File: config.mk
export PLATFORM = asap7
export DESIGN_NAME = phy_rcv_deframer
export DESIGN_NICKNAME = d
export VERILOG_FILES = /design/src/rtl/phy_rcv_deframer.sv
export SDC_FILE = /design/constraint.sdc
export NUM_CORES = 1
export LEC_CHECK = 0
export BUFFER_PORTS_ARGS = -buffer_cell BUFx2_ASAP7_75t_R
export CAP_MARGIN = 20
export CORE_ASPECT_RATIO = 0.9
export CORE_UTILIZATION = 31
export CORNER = BC
export DETAILED_ROUTE_END_ITERATION = 8
export GPL_TIMING_DRIVEN = 0
export PLACE_DENSITY = 0.6
export SYNTH_ARGS = -nofsm -noshare
export SYNTH_HDL_FRONTEND = slang
export SYNTH_SLANG_ARGS = --single-unit
export TNS_END_PERCENT = 20
File: constraint.sdc
# times in ps, capacitances in fF
create_clock -name clk_phy -period 270 [get_ports clk_phy]
set_input_delay 13.5 -clock clk_phy [delete_from_list [all_inputs] [get_ports clk_phy]]
set_output_delay 13.5 -clock clk_phy [all_outputs]
set_load 2 [all_outputs]
File: src/rtl/phy_rcv_deframer.sv
// Receive deframer: strips preamble/SFD from the PHY nibble stream, rebuilds bytes, reports per-frame length/status.
// Optional CRC-32 frame check is compiled in with `define PHY_RCV_CRC_CHECK_EN.
module phy_rcv_deframer #(
  parameter int MIN_LEN = 64,
  parameter int MAX_LEN = 2047,
  parameter int PRE_MIN = 7
) (
  input  logic        clk_phy,
  input  logic        reset_n,
  input  logic [3:0]  phy_data_in,
  input  logic        phy_rx_dv,
  output logic [7:0]  r_data_out,
  output logic        r_data_valid,
  output logic [23:0] r_ctrl_out,
  output logic        r_frame_valid,
  output logic        r_frame_err
);

  localparam logic [2:0] ST_IDLE = 3'd0;
  localparam logic [2:0] ST_PRE  = 3'd1;
  localparam logic [2:0] ST_DATA = 3'd2;
  localparam logic [2:0] ST_DROP = 3'd3;
  localparam logic [2:0] ST_END  = 3'd4;

  localparam logic [11:0] MIN_L = 12'(MIN_LEN);
  localparam logic [11:0] MAX_L = 12'(MAX_LEN);
  localparam logic [3:0]  PRE_L = 4'(PRE_MIN);

  logic [2:0]  state_q, state_d;
  logic [3:0]  pre_cnt_q, pre_cnt_d;
  logic        phase_q, phase_d;
  logic [3:0]  low_q, low_d;
  logic [11:0] total_q, total_d;
  logic [11:0] deliv_q, deliv_d;
  logic [7:0]  data_q, data_d;
  logic        data_vld_q, data_vld_d;
  logic [23:0] ctrl_q, ctrl_d;
  logic        frm_vld_q, frm_vld_d;
  logic        frm_err_q, frm_err_d;
  logic [7:0]  byte_w;
  logic        crc_bad;

`ifdef PHY_RCV_CRC_CHECK_EN
  logic [31:0] crc_q, crc_d;

  // Reflected CRC-32, one byte per call, LSB first.
  function automatic logic [31:0] crc_step(input logic [31:0] c, input logic [7:0] b);
    logic [31:0] r;
    r = c;
    for (int i = 0; i < 8; i++)
      r = (r[0] ^ b[i]) ? ((r >> 1) ^ 32'hEDB88320) : (r >> 1);
    return r;
  endfunction

  function automatic logic [31:0] bit_rev(input logic [31:0] v);
    logic [31:0] r;
    for (int i = 0; i < 32; i++) r[i] = v[31-i];
    return r;
  endfunction

  // Register is kept reflected, so the good-frame residue is compared bit-reversed.
  assign crc_bad = (total_q <= MAX_L) && (bit_rev(crc_q) != 32'hC704DD7B);
`else
  assign crc_bad = 1'b0;
`endif

  assign byte_w = {phy_data_in, low_q};

  always_comb begin
    state_d    = state_q;
    pre_cnt_d  = pre_cnt_q;
    phase_d    = phase_q;
    low_d      = low_q;
    total_d    = total_q;
    deliv_d    = deliv_q;
    data_d     = data_q;
    data_vld_d = 1'b0;
    ctrl_d     = ctrl_q;
    frm_vld_d  = 1'b0;
    frm_err_d  = frm_err_q;
`ifdef PHY_RCV_CRC_CHECK_EN
    crc_d      = crc_q;
`endif
    case (state_q)
      ST_IDLE: begin
        total_d   = 12'd0;
        deliv_d   = 12'd0;
        phase_d   = 1'b0;
        pre_cnt_d = 4'd0;
`ifdef PHY_RCV_CRC_CHECK_EN
        crc_d     = 32'hFFFFFFFF;
`endif
        if (phy_rx_dv) begin
          if (phy_data_in == 4'h5) begin
            state_d   = ST_PRE;
            pre_cnt_d = 4'd1;
          end else begin
            state_d = ST_DROP;
          end
        end
      end
      ST_PRE: begin
        if (!phy_rx_dv) begin
          state_d   = ST_END;
          frm_vld_d = 1'b1;
          frm_err_d = 1'b1;
          ctrl_d    = 24'h000000;
        end else if (phy_data_in == 4'h5) begin
          if (pre_cnt_q != 4'hF) pre_cnt_d = pre_cnt_q + 4'd1;
        end else if (phy_data_in == 4'hD && pre_cnt_q >= PRE_L) begin
          state_d = ST_DATA;
          phase_d = 1'b0;
        end else begin
          state_d = ST_DROP;
        end
      end
      ST_DATA: begin
        if (!phy_rx_dv) begin
          // A dangling low nibble (phase still 1) is simply never assembled.
          state_d   = ST_END;
          frm_vld_d = 1'b1;
          ctrl_d    = {total_q, deliv_q};
          frm_err_d = (total_q < MIN_L) || (total_q > MAX_L) || phase_q || crc_bad;
        end else if (!phase_q) begin
          low_d   = phy_data_in;
          phase_d = 1'b1;
        end else begin
          phase_d = 1'b0;
          total_d = (total_q == 12'hFFF) ? total_q : total_q + 12'd1;
          if (deliv_q < MAX_L) begin
            data_d     = byte_w;
            data_vld_d = 1'b1;
            deliv_d    = deliv_q + 12'd1;
`ifdef PHY_RCV_CRC_CHECK_EN
            crc_d      = crc_step(crc_q, byte_w);
`endif
          end
        end
      end
      ST_DROP: begin
        if (!phy_rx_dv) begin
          state_d   = ST_END;
          frm_vld_d = 1'b1;
          frm_err_d = 1'b1;
          ctrl_d    = 24'h000000;
        end
      end
      ST_END:  state_d = ST_IDLE;
      default: state_d = ST_IDLE;
    endcase
  end

  always_ff @(posedge clk_phy or negedge reset_n) begin
    if (!reset_n) begin
      state_q    <= ST_IDLE;
      pre_cnt_q  <= 4'd0;
      phase_q    <= 1'b0;
      low_q      <= 4'd0;
      total_q    <= 12'd0;
      deliv_q    <= 12'd0;
      data_q     <= 8'd0;
      data_vld_q <= 1'b0;
      ctrl_q     <= 24'd0;
      frm_vld_q  <= 1'b0;
      frm_err_q  <= 1'b0;
`ifdef PHY_RCV_CRC_CHECK_EN
      crc_q      <= 32'hFFFFFFFF;
`endif
    end else begin
      state_q    <= state_d;
      pre_cnt_q  <= pre_cnt_d;
      phase_q    <= phase_d;
      low_q      <= low_d;
      total_q    <= total_d;
      deliv_q    <= deliv_d;
      data_q     <= data_d;
      data_vld_q <= data_vld_d;
      ctrl_q     <= ctrl_d;
      frm_vld_q  <= frm_vld_d;
      frm_err_q  <= frm_err_d;
`ifdef PHY_RCV_CRC_CHECK_EN
      crc_q      <= crc_d;
`endif
    end
  end

  assign r_data_out    = data_q;
  assign r_data_valid  = data_vld_q;
  assign r_ctrl_out    = ctrl_q;
  assign r_frame_valid = frm_vld_q;
  assign r_frame_err   = frm_err_q;

endmodule

==> results of run 1 <==
## sequential cells by signal (all words and copies together), names as in the netlist
register	count
deliv_q	12
low_q	4
phase_q	1
pre_cnt_q	4
r_ctrl_out	24
r_data_out	8
r_data_valid	1
r_frame_err	1
r_frame_valid	1
state_q	3
total_q	12
## kinds of logic (layout without fill, tap and decap cells)
logic type | Yosys count | after routing
compound gates | 100 | 100
fa+ha+maj | 1 | 1
other cells | 1 | 71
flops | 71 | 71
buf+inv | 86 | 154
simple gates | 86 | 86
## worst paths after layout
path / end / depth (start not counted) / start
worst max-delay path: r_data_out[2] / 8 / deliv_q[0]
max in group asynchronous: state_q[1] / 5 / reset_n
worst max register to register: r_data_out[2] / 8 / deliv_q[0]
worst min-delay path: r_data_out[5] / 4 / phy_data_in[1]
min in group asynchronous: total_q[11] / 4 / reset_n
worst min register to register: r_ctrl_out[0] / 1 / r_ctrl_out[0]
## routing by layer
layer | track usage (%) | share of wire, % | vias to the layer above
M3 | 9.99 | 47 | 168
M6 | 0 | 0 | 0
M4 | 2.47 | 8.5 | 27
M1 | - | - | 1357
M2 | 12.7 | 42 | 2020
M5 | 1.36 | 1.8 | 0
M7 | 0 | 0 | -
## stage by stage
step / hold slack (ps) / util [%]
6_report: 2.57 / 38.3
5_1_grt: 0.906 / 38.3
4_1_cts: 0.452 / 38.0
3_5_place_dp: 32.5 / 36.7
3_3_place_gp: 32.2 / 36.7
2_1_floorplan: -3.40 / -
## what timing repair did
action | CTS | global route
endpoints found under the hold margin | 10 | 30
setup endpoints to repair | 0 | 0
hold buffers | 10 | 4
## critical path, stage by stage, from the launching register on
cell and delay [ps]:
DFFASRHQNx1 40, BUFx3 21, OR5x1 37, OA31x2 27
NAND2x2 26, INVx4 14, BUFx6f 19, NAND2x1 9
OA21x2 17
## report_power, final
| group | switching, mW | internal (mW) | total [mW] |
|---|---|---|---|
| registers | 0.0357 | 0.345 | 0.381 |
| clock network | 0.128 | 0.116 | 0.244 |
| logic | 0.189 | 0.141 | 0.330 |
## layout by cell type, fill, tap and decap left out, types with 9 or more instances in the layout
| cell | synthesis | final |
|---|---|---|
| NOR2x1 | 17 | 17 |
| OR3x1 | 12 | 12 |
| BUFx2 | 12 | 68 |
| BUFx4 | 0 | 9 |
| TIEHIx1 | 1 | 71 |
| OAI22x1 | 31 | 31 |
| INVx1 | 63 | 63 |
| OA21x2 | 16 | 16 |
| AND3x1 | 16 | 16 |
| NAND2x1 | 15 | 15 |
| OAI21x1 | 14 | 14 |
| DFFASRHQNx1 | 71 | 71 |
| AO21x1 | 24 | 24 |
## final cells by class
class / count / area, sq um
inverter: 64 / 2.84
clock inverter: 1 / 0.0729
multi-input combinational: 187 / 20.1
clock buffer: 12 / 1.30
buffer: 22 / 1.92
fill: 837 / 102
timing repair buffer: 55 / 4.26
sequential: 71 / 26.9
tap: 90 / 2.62
tie: 71 / 3.11
==> flow_summary_export.csv, run 1 <==
group,metric,value,unit
die,die_y,14.3,um
synthesis,netlist_area,51.8,sq um
clock_network,cts_buffers,9,
critical_path,start_kind,"register",
timing,setup_ws,39.9,ps
layout,finish.net_count,488,
global_route,grt_pass1_vias,3280,
clock_network,cts_root_buffer,"BUFx4",
timing,period_share,85.2,%
timing,fmax,4.35,GHz
status,status,"finished clean",
layout,syn_to_final_growth,21.8,%
timing,slew_headroom,75.1,%
timing,rsz0062_at_grt,"no",
timing,drv_slew,0,
flow_run,maxCapViolations,0,
synthesis,ys_seq_elements,71,
timing,clock_skew,3.11,ps
route,antenna_left,0,
die,io_pins,42,
die,rows,45,
power_and_ir_drop,finalPower,0.954,mW
power_and_ir_drop,power_density,15100,nW/um^2
synthesis,synth_top_area_share,51.9,%
worst_hold_path,min_path_type,"in -> reg",
route,wl_m3,451,um
layout,final_area,63.1,sq um
placed_design,post-place-ws,45.8,ps
route,drt_iter0_markers,98,
layout,fin_cells,573,
die,dieArea,223,sq um
synthesis,syn_avg_cell_area,0.150,sq um
power_and_ir_drop,leakagePower,27.1,nW
synthesis,yosys.cell_count.top_type,"DFFASRHQNx1",
timing,setup_violations,0,
route,dr.pass1.iters,4,
synthesis,synth_compound_area_share,23.0,%
synthesis,synth_ff_type,"DFFASRHQNx1",
route,wl_m2,403,um
timing,fin_tns_setup,0,ps
clock_network,clock-sinks,71,
die,die_x,15.6,um
timing,finalHoldViolations,0,
clock_network,postCtsSetupRepairBufs,0,
clock_network,post_cts_resized,0,
timing,worst_pin_slew,79.5,ps
critical_path,critPathKind,"reg -> reg",
synthesis,synth-xor-area-share,0,%
synthesis,ys_top_cells_by_count,"DFFASRHQNx1 (71), INVx1 (63), OAI22x1 (31), AO21x1 (24), NOR2x1 (17)",
timing,min_period,230,ps
clock_network,insertion_delay,47,ps
placed_design,placed_area,60.4,sq um
die,start_util,31.5,%
synthesis,async_flop_share,100,%
critical_path,cp_max_fo,10,
placed_design,dp.final_hpwl,677,um
synthesis,netlist_top_cells_area,"DFFASRHQNx1 (52%), OAI22x1 (8.7%), INVx1 (5.3%)",
die,core,165,sq um
synthesis,yosysWarningCount,1,
layout,drive_gt1_share,25.3,%
placed_design,portBuffers,40,
clock_network,clk_pin_slew,17,ps
global_route,grt_usage,5.39,%
synthesis,ys_types,30,
critical_path,rrSetupSlack,40,ps
route,wl_per_cell,1.66,um
route,drc,0,
route,viasPerCell,6.23,
synthesis,yosysSeqAreaShare,51.9,%
placed_design,placedCellCount,545,
synthesis,synthAdderAreaFrac,0.253,%
critical_path,required,304,ps
synthesis,syn_inst,345,
clock_network,htreeDepth,3,
layout,diodes,0,
power_and_ir_drop,peakVddDrop,3.31,mV
route,routed-via-count,3572,
synthesis,synth_comb_area_leader,"compound AO/OA/AOI/OAI gates",
critical_path,arrival,264,ps
global_route,grt_max_degree,72,
clock_network,cts_tree,"built",
route,wl_m4,81,um
critical_path,endpoint_kind,"register",
route,wl,954,um
placed_design,gp_congestion,0.520,
synthesis,yosys.area_share.simple,15.5,%
global_route,grt_pass1_wl,1570,um
synthesis,synth.largest_area_cell,"DFFASRHQNx1",
clock_network,cts_buffer_depth,2,
global_route,grt_overflow,0,
(Power assumes the default switching activity.)
==> run 2: changes to the inputs <==
--- a/config.mk
+++ b/config.mk
@@ -5,7 +5,7 @@
 export SDC_FILE = /design/constraint.sdc
 export NUM_CORES = 1
 export LEC_CHECK = 0
-export BUFFER_PORTS_ARGS = -buffer_cell BUFx2_ASAP7_75t_R
+export BUFFER_PORTS_ARGS = -buffer_cell BUFx3_ASAP7_75t_R
 export CAP_MARGIN = 20
 export CORE_ASPECT_RATIO = 0.9
 export CORE_UTILIZATION = 31
==> run 2 against run 1 <==
Maximum frequency fell by 0.67%. Clock skew fell by 0.29 ps. First-iteration DRC count rose by 7.1%. Register-to-register slack got worse by 2 ps. Sequential power barely moved. Clock power rose by 15%. Via count rose by 1.0%. Sequential share of layout area fell by 0.59 points. Critical path depth fell by 1. Count of clock-buffer cells in the layout rose by 2. Critical path type unchanged. Critical endpoint unchanged. Largest cell class unchanged.
==> flow_summary_export.csv, run 2 (same netlist as run 1, synthesis figures left out) <==
group,metric,value,unit
status,status,"finished clean",
route,drt_iter0_markers,105,
critical_path,start_kind,"register",
timing,setup_violations,0,
layout,largest_reg_flops,24,
flow_run,maxCapViolations,0,
die,start_util,31.5,%
timing,fin_tns_setup,0,ps
placed_design,post-place-ws,46.0,ps
route,antenna_left,0,
die,rows,45,
layout,finish.net_count,487,
route,routed-via-count,3608,
global_route,grt_max_degree,72,
clock_network,cts_buffers,9,
route,wl_per_cell,1.69,um
clock_network,clk_pin_slew,17,ps
timing,min_period,232,ps
timing,finalHoldViolations,0,
layout,fill_cells,825,
route,dr.pass1.iters,4,
route,viasPerCell,6.27,
clock_network,htreeDepth,3,
critical_path,path_cells,"OR5x1, OA31x2, NAND2x2, INVx4, BUFx6f, NAND2x1, OA21x2",
critical_path,slowest_delay,55,ps
power_and_ir_drop,p_clk_share,27.9,%
critical_path,cp_max_fo,10,
layout,syn_to_final_growth,23.5,%
timing,period_share,85.8,%
critical_path,crit_slowest_cell,"DFFASRHQNx1",
timing,slew_headroom,74.3,%
die,die_y,14.3,um
global_route,grt_pass1_wl,1610,um
timing,drv_slew,0,
global_route,grt_pass1_vias,3370,
global_route,grt_usage,5.55,%
timing,rsz0062_at_grt,"no",
power_and_ir_drop,power_density,15700,nW/um^2
critical_path,arrival,266,ps
die,core,165,sq um
timing,setup_ws,38.3,ps
critical_path,critical_path.startpoint,"deliv_q[2]",
power_and_ir_drop,comb_power_share,34.1,%
power_and_ir_drop,netSwitchingPower,0.365,mW
placed_design,portBuffers,40,
die,io_pins,42,
timing,holdWs,3.12,ps
power_and_ir_drop,peakVddDrop,3.59,mV
power_and_ir_drop,p_sw_share,36.4,%
power_and_ir_drop,p_int,0.639,mW
timing,clock_skew,2.82,ps
global_route,grt_overflow,0,
power_and_ir_drop,p_seq_share,38.0,%
layout,diodes,0,
clock_network,insertion_delay,47,ps
placed_design,gp_congestion,0.524,
worst_hold_path,min_path_type,"in -> async",
die,die_x,15.6,um
critical_path,reg2reg_from,"deliv_q[2]",
critical_path,critPathKind,"reg -> reg",
route,drc,0,
timing,worst_pin_slew,82.4,ps
clock_network,cts_root_buffer,"BUFx4",
die,dieArea,223,sq um
clock_network,clock-sinks,71,
timing,fmax,4.32,GHz
route,wl,973,um
layout,drive_gt1_share,25.6,%
clock_network,cts_tree,"built",
power_and_ir_drop,leakagePower,28.6,nW
placed_design,dp.final_hpwl,693,um
critical_path,endpoint_kind,"register",
layout,layout_common_cells,"DFFASRHQNx1 (71), TIEHIx1 (71), INVx1 (63)",
clock_network,cts_buffer_depth,2,
critical_path,required,304,ps
run 2: worst paths after layout:
kind / slack (ps) / cells past startpoint / endpoint
min in group clk_phy: 5 / 4 / low_q[1]
max reg2reg: 38 / 7 / r_data_out[2]
max in group asynchronous: 207 / 5 / state_q[1]
max: 38 / 7 / r_data_out[2]
min: 3 / 4 / r_ctrl_out[19]
min reg2reg: 39 / 1 / r_ctrl_out[13]
run 2: through the flow:
stage	total power, mW	area, sq um	util (%)	cells
finish	1.00	64.0	38.9	575
global route	1.04	64.0	38.9	575
CTS	1.01	63.6	38.6	572
detailed placement	0.726	61.0	37.1	545
global placement	0.722	61.0	37.1	545
floorplan	0.645	54.9	-	415
run 2: critical path: cells and delay by family, from the launching register on:
family / cells / cell delay (ps)
flip-flops: 1 / 55
AND/OR/NAND/NOR: 3 / 80
buffers and inverters: 2 / 34
AO/OA/AOI/OAI: 2 / 44
run 2: power by group through the flow:
stage	Sequential (mW)	Combinational, mW	Clock, mW
after floorplan	0.385	0.260	0
after global placement	0.389	0.333	0
after detailed placement	0.389	0.337	0
after CTS	0.382	0.342	0.285
after global routing	0.384	0.360	0.298
final	0.381	0.342	0.280
run 2: metal layers:
| metal | vias to the layer above | wire (um) | track usage, % |
|---|---|---|---|
| M7 | - | 0 | 0 |
| M6 | 0 | 0 | 0 |
| M5 | 0 | 17 | 1.41 |
| M4 | 25 | 75 | 2.43 |
| M3 | 169 | 470 | 10.5 |
| M2 | 2056 | 409 | 13.0 |
| M1 | 1358 | - | - |
run 2: timing repair:
action | in CTS | in global routing
resized for setup | 0 | 0
endpoints found under the hold margin | 36 | 26
setup buffers | 0 | 0
hold buffers | 11 | 2
run 2: cell type report:
type / instances / area (sq um) / share of cell area [%]
plain buffers: 22 / 1.92 / 3.01
tie cells: 71 / 3.11 / 4.85
inverters: 64 / 2.84 / 4.44
well taps: 90 / 2.62 / 4.10
clock inverters: 2 / 0.160 / 0.250
clock buffers: 14 / 1.59 / 2.48
repair buffers: 54 / 4.77 / 7.45
multi-input cells: 187 / 20.1 / 31.4
flip-flops and latches: 71 / 26.9 / 42.0
